<file path="config.mk">
export PLATFORM = asap7
export DESIGN_NAME = chrono_ctrl
export DESIGN_NICKNAME = d
export VERILOG_FILES = /design/src/rtl/chrono_ctrl.sv
export SDC_FILE = /design/constraint.sdc
export NUM_CORES = 1
export LEC_CHECK = 0
export BUFFER_PORTS_ARGS = -buffer_cell BUFx2_ASAP7_75t_R
export CORE_MARGIN = 2
export CORE_UTILIZATION = 35
export CORNER = BC
export DETAILED_ROUTE_END_ITERATION = 8
export PLACE_DENSITY = 0.55
export SETUP_SLACK_MARGIN = 5.0
export SKIP_LAST_GASP = 1
export SYNTH_ARGS = -nofsm -noshare
export SYNTH_HDL_FRONTEND = slang
export SYNTH_SLANG_ARGS = --single-unit
</file>
<file path="constraint.sdc">
# times in ps, capacitances in fF
create_clock -name ClkIn -period 220 [get_ports ClkIn]
set_input_delay 11 -clock ClkIn [delete_from_list [all_inputs] [get_ports ClkIn]]
set_output_delay 11 -clock ClkIn [all_outputs]
set_load 5 [all_outputs]
</file>
<file path="src/rtl/chrono_ctrl.sv">
// Stopwatch control: debounced start/stop and lap/clear buttons drive a RUN/PAUSE/LAP FSM
// that gates a tick prescaler. All outputs registered; buttons add DEBOUNCE_CYCLES+2 edges latency.

module chrono_debounce #(
  parameter int DEBOUNCE_CYCLES = 50000,
  parameter int DB_W            = 16
) (
  input  logic clk_i,
  input  logic rst_ni,
  input  logic btn_i,
  output logic press_o
);

  localparam logic [DB_W-1:0] CntLast = DB_W'(DEBOUNCE_CYCLES - 1);

  logic [1:0]      sync_q;
  logic            stable_q, stable_d;
  logic [DB_W-1:0] cnt_q, cnt_d;

  always_comb begin
    cnt_d    = cnt_q;
    stable_d = stable_q;
    press_o  = 1'b0;
    if (sync_q[1] == stable_q) begin
      cnt_d = '0;
    end else if (cnt_q == CntLast) begin
      cnt_d    = '0;
      stable_d = sync_q[1];
      // Only the rising acceptance is an event; release is silent.
      press_o  = sync_q[1];
    end else begin
      cnt_d = cnt_q + 1'b1;
    end
  end

  always_ff @(posedge clk_i or negedge rst_ni) begin
    if (!rst_ni) begin
      sync_q   <= '0;
      stable_q <= 1'b0;
      cnt_q    <= '0;
    end else begin
      sync_q   <= {sync_q[0], btn_i};
      stable_q <= stable_d;
      cnt_q    <= cnt_d;
    end
  end

endmodule

module chrono_ctrl #(
  parameter int DEBOUNCE_CYCLES = 50000,
  parameter int TICK_DIV        = 500000,
  parameter int PRE_W           = 19,
  parameter int DB_W            = 16
) (
  input  logic       ClkIn,
  input  logic       nRstIn,
  input  logic       BtnStartStop,
  input  logic       BtnLapClear,
  output logic       TickEn,
  output logic       CntClr,
  output logic       LapHold,
  output logic [1:0] State
);

  typedef enum logic [1:0] {
    IDLE  = 2'b00,
    RUN   = 2'b01,
    PAUSE = 2'b10,
    LAP   = 2'b11
  } state_e;

  localparam logic [PRE_W-1:0] PreLast = PRE_W'(TICK_DIV - 1);

  logic             ss_press, lc_press;
  state_e           state_q, state_d;
  logic [PRE_W-1:0] pre_q, pre_d;
  logic             tick_q, tick_d;
  logic             clr_q, clr_d;
  logic             lap_q, lap_d;
  logic             counting;

  chrono_debounce #(.DEBOUNCE_CYCLES(DEBOUNCE_CYCLES), .DB_W(DB_W)) u_db_ss (
    .clk_i  (ClkIn),
    .rst_ni (nRstIn),
    .btn_i  (BtnStartStop),
    .press_o(ss_press)
  );

  chrono_debounce #(.DEBOUNCE_CYCLES(DEBOUNCE_CYCLES), .DB_W(DB_W)) u_db_lc (
    .clk_i  (ClkIn),
    .rst_ni (nRstIn),
    .btn_i  (BtnLapClear),
    .press_o(lc_press)
  );

  assign counting = (state_q == RUN) || (state_q == LAP);

  always_comb begin
    state_d = state_q;
    // Start/stop is checked first everywhere so it wins a simultaneous press.
    case (state_q)
      IDLE:  if (ss_press) state_d = RUN;
      RUN:   if (ss_press) state_d = PAUSE; else if (lc_press) state_d = LAP;
      LAP:   if (ss_press) state_d = PAUSE; else if (lc_press) state_d = RUN;
      PAUSE: if (ss_press) state_d = RUN;   else if (lc_press) state_d = IDLE;
    endcase

    pre_d = pre_q;
    if (state_q == IDLE) begin
      pre_d = '0;
    end else if (counting) begin
      pre_d = (pre_q == PreLast) ? '0 : pre_q + 1'b1;
    end

    tick_d = counting && (pre_q == PreLast);
    clr_d  = (state_q == PAUSE) && (state_d == IDLE);
    lap_d  = (state_d == LAP);
  end

  always_ff @(posedge ClkIn or negedge nRstIn) begin
    if (!nRstIn) begin
      state_q <= IDLE;
      pre_q   <= '0;
      tick_q  <= 1'b0;
      clr_q   <= 1'b0;
      lap_q   <= 1'b0;
    end else begin
      state_q <= state_d;
      pre_q   <= pre_d;
      tick_q  <= tick_d;
      clr_q   <= clr_d;
      lap_q   <= lap_d;
    end
  end

  assign TickEn  = tick_q;
  assign CntClr  = clr_q;
  assign LapHold = lap_q;
  assign State   = state_q;

endmodule

</file>
== Yosys cells after proc, flatten, opt, wreduce, memory -nomap -nowiden ==
Cells that the tools add are included.
Widths: inputs -> output; s select.

* Word-level logic and storage cells: 52
* Flip-flop bits (word level): 62
* Input port bits: 4

* Equality and inequality tests: 9
* Reduce and logical (&&, ||, !) cells: 8
* $add $sub $neg: 3
* Bitwise operators: 2
* Multiplexer cells: 19

{| class="wikitable"
|+ Operators by type and width
! operator !! number
|-
| $mux 16 || 4
|-
| $mux 19 || 3
|-
| $add 16x1->16 const B || 2
|-
| $eq 16x16->1 const B || 2
|-
| $add 19x1->19 const B || 1
|-
| $eq 19x19->1 const B || 1
|-
| $mux 2 || 7
|-
| $pmux 2 s4 || 1
|-
| $eq 2x2->1 const B || 3
|-
| $logic_not 2->1 || 2
|-
| $mux 1 || 4
|-
| $reduce_and 2->1 || 2
|-
| $eq 1x1->1 || 2
|-
| $eq 2x1->1 const B || 1
|-
| $logic_and 1x1->1 || 2
|-
| $not 1->1 || 2
|-
| $reduce_bool 2->1 || 1
|-
| $logic_or 1x1->1 || 1
|}

== Longest topological paths before layout ==
Gate-level depths: netlist of the first run.

* Depth after elaboration: 8
* Depth in mapped cells: 7
* Mapped depth without buffers: 5

== By module ==
A second synthesis of the first run with hierarchy kept.

* Cells, all modules: 313
* Area, all modules: 46.671 um2

{| class="wikitable"
|+ By module, submodules not included
! module !! instances !! seq. area each (um2) !! cells each !! area an instance (um2)
|-
| chrono_ctrl || 1 || 9.098 || 131 || 18.735
|-
| chrono_debounce at u_db_ss || 1 || 7.203 || 96 || 14.332
|-
| chrono_debounce at u_db_lc || 1 || 7.203 || 86 || 13.603
|}

== Worst setup path after synthesis of the first run ==
Ideal clock, no wire load.

* Path type: register -> register
* Start: register u_db_lc.cnt_q[0]
* End: register u_db_lc.cnt_q[12]
* Period minus slack after synthesis: 223.1 ps
* Slack: -3.1 ps
* Data arrival time: 208.5 ps
* Buffers on the path: 1
* Stages on the path, launching flop included: 7
* Library setup time: 14.6 ps
* Cells stage by stage: DFFASRHQNx1 OR4x1 OR5x1 BUFx3 OR3x1 XOR2x2 AND2x2

* Cells in the longest elaborated chain, start to end: 3

{| class="wikitable"
|+ Ends and longest elaborated chain
! what !! RTL line !! RTL
|-
| start, declared || 18 || <nowiki>logic [DB_W-1:0] cnt_q, cnt_d;</nowiki>
|-
| start signal, assigned || 44 || <nowiki>cnt_q <= cnt_d;</nowiki>
|-
| $add 16x1->16 or $eq 16x16->1 (tied branches) || 32, 26 ||
|-
| $mux 16 (*) || 26 || <nowiki>end else if (cnt_q == CntLast) begin</nowiki>
|-
| $mux 16 (*) || 24 || <nowiki>if (sync_q[1] == stable_q) begin</nowiki>
|-
| named net u_db_lc.cnt_d[12] || 18 ||
|}

Mark *: on every way through the listed nets, which the timed path passes. The rest lies on a longest branch.
A chain may end at the register's enable or synchronous reset.

== Final worst setup path of the first run ==
* Start: register u_db_ss.cnt_q[3]
* End: register u_db_ss.cnt_q[15]

* Cells in the longest elaborated chain, start to end: 3

{| class="wikitable"
|+ Ends and longest elaborated chain
! what !! RTL line
|-
| start, declared || 18
|-
| start signal, assigned || 44
|-
| $add 16x1->16 or $eq 16x16->1 (tied branches) || 32, 26
|-
| $mux 16 (*) || 26
|-
| $mux 16 (*) || 24
|-
| named net u_db_ss.cnt_d[15] || 18
|}

Marked as above.

==> results_dict.tcl, run 1 <==
set metrics [dict create \
    clock_latency_ps 46 \
    drive_gt1_share_pct 25.8 \
    power.sequential.fraction_pct 38.3 \
    fin_hold_ws_ps 6.82 \
    cpPeakStageDelay_ps 50 \
    ant_nets 0 \
    synth_top_area_share_pct 50.0 \
    hpwlAfterDp_um 579 \
    skew_ps 2.61 \
    critPathCaptureType "flop" \
    cts_buffer_depth 2 \
    track_usage_pct 4.39 \
    use_m4_pct 1.43 \
    rows 42 \
    synthCells 313 \
    synthFlopType "DFFASRHQNx1" \
    startpoint "u_db_ss.cnt_q[3]" \
    yosys.area.top_type "DFFASRHQNx1" \
    io_pins 9 \
    wl_um 824 \
    start_util_pct 36.0 \
    seq_area_frac_synth_pct 50.0 \
    min_path_type "in2async" \
    power_density_mw_per_mm2 11500 \
    synth-seq-cells 62 \
    drt-pass1-iter-count 3 \
    die_area_sq_um 243 \
    path_buf_inv 0 \
    grt_max_degree 41 \
    grt_pass1_wl_um 1390 \
    multi_input_area_sq_um 20.9 \
    cts.reportedPaths.clkPinSlew_ps 16 \
    final_cell_area_sq_um 56.7 \
    slowest_stage "DFFASRHQNx1" \
    status "complete, no violations" \
    grt.busiest_layer "M2" \
    clock_tree.root_cell "BUFx4" \
    fmax_mhz 4740 \
    worst_ep_arrival_time_ps 243 \
    die_w_um 15.6 \
    vias 3133 \
    port_buffers 8 \
    gr-usage-m2_pct 10.0 \
    start_kind "flop" \
    routedWlPerCell_um 1.63 \
    cts.sinks 62 \
    drc 0 \
    yosys.cell_count.top_type "DFFASRHQNx1" \
    yosys-top-cells-area "DFFASRHQNx1 (50%), AND3x1 (4.8%), NAND2x1 (4.8%)" \
    cap_violations 0 \
    worstReg2RegStart "u_db_ss.cnt_q[3]" \
    m3_usage_pct 8.34 \
    synthTopCellsByCount "DFFASRHQNx1 (62), INVx1 (35), AND3x1 (26), NAND2x1 (26), OAI21x1 (18)" \
    hold_viol 0 \
    core_sq_um 130 \
    grt_pass1_vias 2907 \
    slew_viol_final 0 \
    synth_cell_types 30 \
    synth_async_sr_flop_share_pct 100 \
    slew_headroom_pct 75.7 \
    fin_tns_setup_ps 0 \
    min_period_ps 211 \
    diodes 0 \
    rsz0062_at_grt "no" \
    h-tree-depth 3 \
    synth_area_per_cell_sq_um 0.150 \
    place_area_sq_um 53.9 \
    vdd_drop_max_v 0.00398 \
    path_class "reg2reg" \
    placedCellCount 479 \
    tightestPinTransition_ps 77.7 \
    routed_via_density 6.18 \
    cp.required_ps 253 \
    cts_tree "built" \
    cellInternalPower_mw 0.462 \
    ys_warn_count 1 \
    drtIter0Drc 92 \
    synth_area_sq_um 47.0 \
    grt_overflow 0 \
    cellLeakagePower_nw 27.4 \
    p_switching_mw 0.189 \
    nFillCells 674 \
    cts_buffers 9 \
    gp_congestion 0.528 \
    final_nets 422 \
    min_period_over_period_pct 95.8 \
    syn2layout_area_growth_pct 20.6 \
    finalSetupViolCount 0 \
    crit_top_cell "OR5x1" \
    die_y_um 15.6 \
    clockPowerShare_pct 54.3 \
    total_power_mw 0.651 \
    switching_share_pct 29.0 \
    combPwrFrac_pct 7.4 \
    layout.cells.non_filler 507 \
    critical_path.max_fanout 6 \
    path_delay_family "simple AND/OR/NAND/NOR gates" \
    path_cells "OR5x1 -> OR3x1 -> OR5x1 -> XNOR2x1 -> AND2x2" \
    ff_latch_area_sq_um 23.5 \
]
power groups by stage:
| stage | Combinational (mW) | Clock [mW] | Sequential (mW) |
|---|---|---|---|
| floorplan | 0.0249 | 0 | 0.258 |
| global placement | 0.0422 | 0 | 0.256 |
| detailed placement | 0.0425 | 0 | 0.256 |
| CTS | 0.0483 | 0.361 | 0.249 |
| global route | 0.0516 | 0.376 | 0.249 |
| finish | 0.0481 | 0.354 | 0.249 |
final cells by class:
cell class / count / area share, %
flip-flops and latches: 62 / 41.5
multi-input cells: 204 / 37.0
repair buffers: 44 / 6.41
tie cells: 62 / 4.79
well taps: 84 / 4.32
clock buffers: 14 / 3.09
inverters: 35 / 2.70
clock inverters: 2 / 0.257
metrics by stage:
stage               setup WS, ps  util [%]
finish                      9.22      43.4
detailed placement          2.37      41.3
global placement            4.24      41.3
global route                5.19      43.4
CTS                         8.79      43.4
floorplan                   2.45         -
registers in the layout (all words and copies together), names as in the netlist:
name              flops
u_db_ss.stable_q      1
CntClr                1
u_db_lc.cnt_q        16
u_db_ss.cnt_q        16
TickEn                1
u_db_lc.sync_q        2
LapHold               1
u_db_ss.sync_q        2
State                 2
pre_q                19
u_db_lc.stable_q      1
placed cells by master, fill, tap and decap left out, types with 14 or more instances in the layout:
master	count
DFFASRHQNx1	62
TIEHIx1	62
INVx1	35
AND3x1	26
NAND2x1	26
BUFx3	24
BUFx2	20
OAI21x1	18
OR3x1	17
AND2x2	16
OR4x1	14
layer usage:
layer	part of all wire (%)	vias up	routed length, um
M1	-	1241	-
M5	2.3	0	19
M2	43	1783	354
M6	0	0	0
M3	49	93	404
M4	5.5	16	45
M7	0	-	0
cell families (layout without fill, tap and decap cells):
| logic type | Yosys count | after routing | share of synthesized area, % |
|---|---|---|---|
| buf+inv | 46 | 95 | 5.34 |
| compound gates | 50 | 50 | 11.9 |
| flops | 62 | 62 | 50.0 |
| other cells | 1 | 62 | 0.0931 |
| xor+xnor | 12 | 12 | 4.16 |
| simple gates | 142 | 142 | 28.5 |
final timing paths:
check / to / slack (ps) / cells after the start
max in group asynchronous: u_db_lc.cnt_q[10] / 186 / 4
max: u_db_ss.cnt_q[15] / 9 / 5
max reg2reg: u_db_ss.cnt_q[15] / 9 / 5
min: u_db_lc.cnt_q[13] / 7 / 4
min in group ClkIn: u_db_lc.sync_q[0] / 10 / 5
min reg2reg: u_db_ss.sync_q[1] / 30 / 1
worst min-delay path: stages:
cell and delay, ps:
BUFx2 10, BUFx2 11, BUFx2 15, BUFx6f 26
timing repair:
item                       CTS  global route
hold buffers                11             0
setup buffers                1             0
hold endpoints to repair    24             0
setup endpoints to repair    1             1
resized for setup            0             1
No activity file was read; power rests on OpenSTA's default activity.
==> run 2: changes to the inputs <==
--- a/config.mk
+++ b/config.mk
@@ -6,11 +6,11 @@
 export NUM_CORES = 1
 export LEC_CHECK = 0
 export BUFFER_PORTS_ARGS = -buffer_cell BUFx2_ASAP7_75t_R
-export CORE_MARGIN = 2
+export CORE_MARGIN = 1
 export CORE_UTILIZATION = 35
 export CORNER = BC
 export DETAILED_ROUTE_END_ITERATION = 8
-export PLACE_DENSITY = 0.55
+export PLACE_DENSITY = 0.53
 export SETUP_SLACK_MARGIN = 5.0
 export SKIP_LAST_GASP = 1
 export SYNTH_ARGS = -nofsm -noshare
==> constraint.sdc (replaced) <==
# times in ps, capacitances in fF
create_clock -name ClkIn -period 260 [get_ports ClkIn]
set_input_delay 26 -clock ClkIn [delete_from_list [all_inputs] [get_ports ClkIn]]
set_output_delay 26 -clock ClkIn [all_outputs]
set_load 5 [all_outputs]
==> results_dict.tcl, run 2 (synthesis results as in run 1) <==
set metrics [dict create \
    status "complete, no violations" \
    cts_tree "built" \
    tightestPinTransition_ps 93.8 \
    die_w_um 13.6 \
    start_kind "flop" \
    syn2layout_area_growth_pct 16.6 \
    track_usage_pct 5.64 \
    cpPeakStageDelay_ps 56 \
    cap_violations 0 \
    fin_tns_setup_ps 0 \
    core_sq_um 131 \
    cp.required_ps 292 \
    hpwlAfterDp_um 547 \
    hold_viol 0 \
    cts_buffer_depth 2 \
    ant_nets 0 \
    fmax_mhz 4360 \
    total_power_mw 0.533 \
    vdd_drop_max_v 0.00328 \
    wl_m2_um 313 \
    die_y_um 13.6 \
    cts_buffers 9 \
    wl_m4_um 49 \
    rsz0062_at_grt "no" \
    fin_hold_ws_ps 6.22 \
    ctsResizeCount 0 \
    holdBufCountCts 6 \
    critical_path.max_fanout 10 \
    drive_gt1_share_pct 21.6 \
    path_buf_inv 0 \
    multi_input_area_sq_um 20.9 \
    drtIter0Drc 40 \
    path_delay_family "simple AND/OR/NAND/NOR gates" \
    slowest_stage "OR5x1" \
    finalSetupViolCount 0 \
    place_ws_ps 33.8 \
    port_buffers 8 \
    skew_ps 3.13 \
    grt_pass1_wl_um 1310 \
    routed_via_density 6.37 \
    path_class "reg2reg" \
    final_cell_area_sq_um 54.8 \
    largest_reg_flops 19 \
    start_util_pct 35.8 \
    critPathCaptureType "flop" \
    place_area_sq_um 52.5 \
    top_regs "pre_q x19, u_db_lc.cnt_q x16, u_db_ss.cnt_q x16" \
    layout.cells.non_filler 486 \
    wl_um 779 \
    h-tree-depth 3 \
    ff_latch_area_sq_um 23.5 \
    regMostFlops "pre_q" \
    clock_latency_ps 46 \
    diodes 0 \
    vias 3098 \
    final_nets 401 \
    drc 0 \
    mostFrequentLayoutCells "DFFASRHQNx1 (62), TIEHIx1 (62), INVx1 (35)" \
    clock_tree.root_cell "BUFx4" \
    grt_max_degree 63 \
    setup_slack_ps 30.4 \
    io_pins 9 \
    slew_headroom_pct 70.7 \
    slew_viol_final 0 \
    gp_congestion 0.515 \
    wl_m3_um 397 \
    maxUsedRoutingLayer "M5" \
    path_cells "OR4x1 -> OR5x1 -> OR3x1 -> XOR2x2 -> AND2x2" \
    cts.sinks 62 \
    rows 42 \
    cts.reportedPaths.clkPinSlew_ps 16 \
    postCtsSetupBuffers 0 \
    min_period_over_period_pct 88.3 \
    routedWlPerCell_um 1.60 \
    grt_overflow 0 \
    drt-pass1-iter-count 4 \
    min_path_type "in2async" \
    min_period_ps 230 \
    nFillCells 652 \
    die_area_sq_um 185 \
    final_core_util_pct 41.8 \
    worst_ep_arrival_time_ps 261 \
    cellLeakagePower_nw 24.6 \
    grt_pass1_vias 2865 \
    placedCellCount 463 \
    power_density_mw_per_mm2 9730 \
]
[run 2: layout make-up]
cell class / count / area share, %
sequential: 62 / 42.9
multi-input combinational: 204 / 38.2
tie: 62 / 4.95
tap: 84 / 4.47
timing repair buffer: 23 / 3.38
clock buffer: 14 / 3.01
inverter: 35 / 2.79
clock inverter: 2 / 0.293
[run 2: worst min-delay path: stages]
cell and delay, ps:
BUFx2 10, BUFx2 12, BUFx6f 25
[run 2: report_power, final]
group / switching (mW) / internal, mW / total (mW)
Combinational: 0.0236 / 0.0117 / 0.0353
Clock: 0.129 / 0.156 / 0.285
Sequential: 0.00403 / 0.208 / 0.212
[run 2: routing by layer]
layer / track usage, % / vias to the layer above
M4: 1.52 / 17
M5: 2.43 / 0
M1: - / 1199
M7: 0 / -
M3: 11.4 / 120
M6: 0 / 0
M2: 12.3 / 1762
[run 2: path summary, 6_finish.rpt]
check	from	to	slack (ps)	cells after the start
min in group ClkIn	BtnLapClear	u_db_lc.sync_q[0]	14	4
max in group asynchronous	nRstIn	u_db_ss.sync_q[0]	225	3
max reg2reg	u_db_lc.cnt_q[0]	u_db_lc.cnt_q[13]	30	5
min	nRstIn	pre_q[17]	6	3
min reg2reg	u_db_lc.sync_q[0]	u_db_lc.sync_q[1]	32	1
max	u_db_lc.cnt_q[0]	u_db_lc.cnt_q[13]	30	5
==> run 3: changes to the inputs <==
--- a/config.mk
+++ b/config.mk
@@ -6,11 +6,12 @@
 export NUM_CORES = 1
 export LEC_CHECK = 0
 export BUFFER_PORTS_ARGS = -buffer_cell BUFx2_ASAP7_75t_R
+export CORE_ASPECT_RATIO = 0.8
 export CORE_MARGIN = 1
 export CORE_UTILIZATION = 35
 export CORNER = BC
 export DETAILED_ROUTE_END_ITERATION = 8
-export PLACE_DENSITY = 0.53
+export PLACE_DENSITY = 0.55
 export SETUP_SLACK_MARGIN = 5.0
 export SKIP_LAST_GASP = 1
 export SYNTH_ARGS = -nofsm -noshare
==> constraint.sdc (replaced) <==
# times in ps, capacitances in fF
create_clock -name ClkIn -period 200 [get_ports ClkIn]
set_input_delay 20 -clock ClkIn [delete_from_list [all_inputs] [get_ports ClkIn]]
set_output_delay 20 -clock ClkIn [all_outputs]
set_load 5 [all_outputs]
==> results_dict.tcl, run 3 (synthesis results as in run 1) <==
set metrics [dict create \
    largest_reg_flops 19 \
    grt.busiest_layer "M2" \
    wl_um 819 \
    cap_violations 0 \
    cts_buffer_depth 2 \
    regMostFlops "pre_q" \
    worst_ep_arrival_time_ps 235 \
    clock_tree.root_cell "BUFx4" \
    place_ws_ps -1.09 \
    cts_tree "built" \
    die_w_um 15.0 \
    cts.reportedPaths.clkPinSlew_ps 16 \
    grt_pass1_vias 2993 \
    fmax_mhz 4940 \
    grt_pass1_wl_um 1390 \
    hold_viol 0 \
    tightestPinTransition_ps 96.3 \
    vias 3247 \
    die_area_sq_um 185 \
    start_util_pct 35.5 \
    use_m4_pct 2.17 \
    multi_input_area_sq_um 21.1 \
    syn2layout_area_growth_pct 24.6 \
    die_y_um 12.4 \
    start_kind "flop" \
    layout.cells.non_filler 518 \
    drc 0 \
    vdd_drop_max_v 0.00295 \
    cp.required_ps 233 \
    clock_latency_ps 47 \
    status "finished, violations left" \
    drive_gt1_share_pct 30.1 \
    cts_buffers 9 \
    rows 38 \
    track_usage_pct 5.86 \
    routedWlPerCell_um 1.58 \
    skew_ps 2.85 \
    critPathCaptureType "flop" \
    violations "negative setup slack" \
    min_period_ps 202 \
    nFillCells 670 \
    m3_usage_pct 11.1 \
    final_nets 441 \
    hpwlAfterDp_um 592 \
    cellLeakagePower_nw 31.3 \
    cts.sinks 62 \
    grt_overflow 0 \
    h-tree-depth 3 \
    ff_latch_area_sq_um 23.5 \
    rsz0062_at_grt "yes" \
    min_path_type "in2async" \
    place_area_sq_um 55.7 \
    mostFrequentLayoutCells "DFFASRHQNx1 (62), TIEHIx1 (62), BUFx3 (42)" \
    final_core_util_pct 44.2 \
    top_regs "pre_q x19, u_db_lc.cnt_q x16, u_db_ss.cnt_q x16" \
    finalSetupViolCount 3 \
    io_pins 9 \
    final_cell_area_sq_um 58.5 \
    gp_congestion 0.543 \
    gr-usage-m2_pct 13.9 \
    slew_headroom_pct 69.9 \
    drt-pass1-iter-count 2 \
    critical_path.max_fanout 8 \
    slew_viol_final 0 \
    port_buffers 8 \
    setup_slack_ps -2.39 \
    routed_via_density 6.27 \
    ant_nets 0 \
    diodes 0 \
    min_period_over_period_pct 101 \
    core_sq_um 132 \
    grt_max_degree 28 \
    path_class "reg2reg" \
    drtIter0Drc 62 \
    fin_tns_setup_ps -4.13 \
    placedCellCount 492 \
    power_density_mw_per_mm2 12000 \
]
## run 3: final cells by class
class	instances	share of cell area (%)
clock inverters	2	0.274
multi-input cells	204	36.0
flip-flops and latches	62	40.2
clock buffers	14	2.82
tie cells	62	4.63
inverters	35	2.67
repair buffers	63	9.64
well taps	76	3.79
## run 3: worst paths after layout
| kind | startpoint | to | slack, ps | cells past startpoint |
|---|---|---|---|---|
| hold reg to reg | u_db_ss.sync_q[0] | u_db_ss.sync_q[1] | 30 | 1 |
| max in group asynchronous | nRstIn | State[0] | 143 | 3 |
| setup reg to reg | u_db_lc.cnt_q[3] | u_db_lc.cnt_q[14] | -2 | 5 |
| hold / removal | nRstIn | u_db_ss.cnt_q[0] | 0.03 | 2 |
| setup / recovery | u_db_lc.cnt_q[3] | u_db_lc.cnt_q[14] | -2 | 5 |
| min in group ClkIn | BtnStartStop | u_db_ss.sync_q[0] | 7 | 4 |
## run 3: where the power goes
group          switching [mW]  total, mW  internal [mW]
clock                   0.170      0.373          0.203
sequential            0.00339      0.274          0.271
combinational          0.0339     0.0537         0.0198
## run 3: timing repair
item	in CTS	in global routing
hold buffers	7	0
setup buffers	2	1
endpoints found under the setup margin	11	17
pin swaps	10	8
resized for setup	2	5
endpoints found under the hold margin	27	0
## run 3: worst max-delay path, cell delays in order, from the launching register on
cell         delay [ps]
DFFASRHQNx1          45
OR4x1                31
OR5x2                45
OR4x1                31
XNOR2x2              21
AND2x2               14
## run 3: layer usage
metal / share of wire (%) / wire length (um)
M2: 45 / 366
M3: 47 / 385
M4: 6.3 / 52
M5: 1.8 / 15
M6: 0 / 0
M7: 0 / 0
## run 3: per-stage QoR
step,power (mW),hold slack [ps]
floorplan,0.311,3.10
global placement,0.331,21.2
detailed placement,0.331,21.1
CTS,0.708,0.568
global route,0.726,0.955
finish,0.701,0.0285
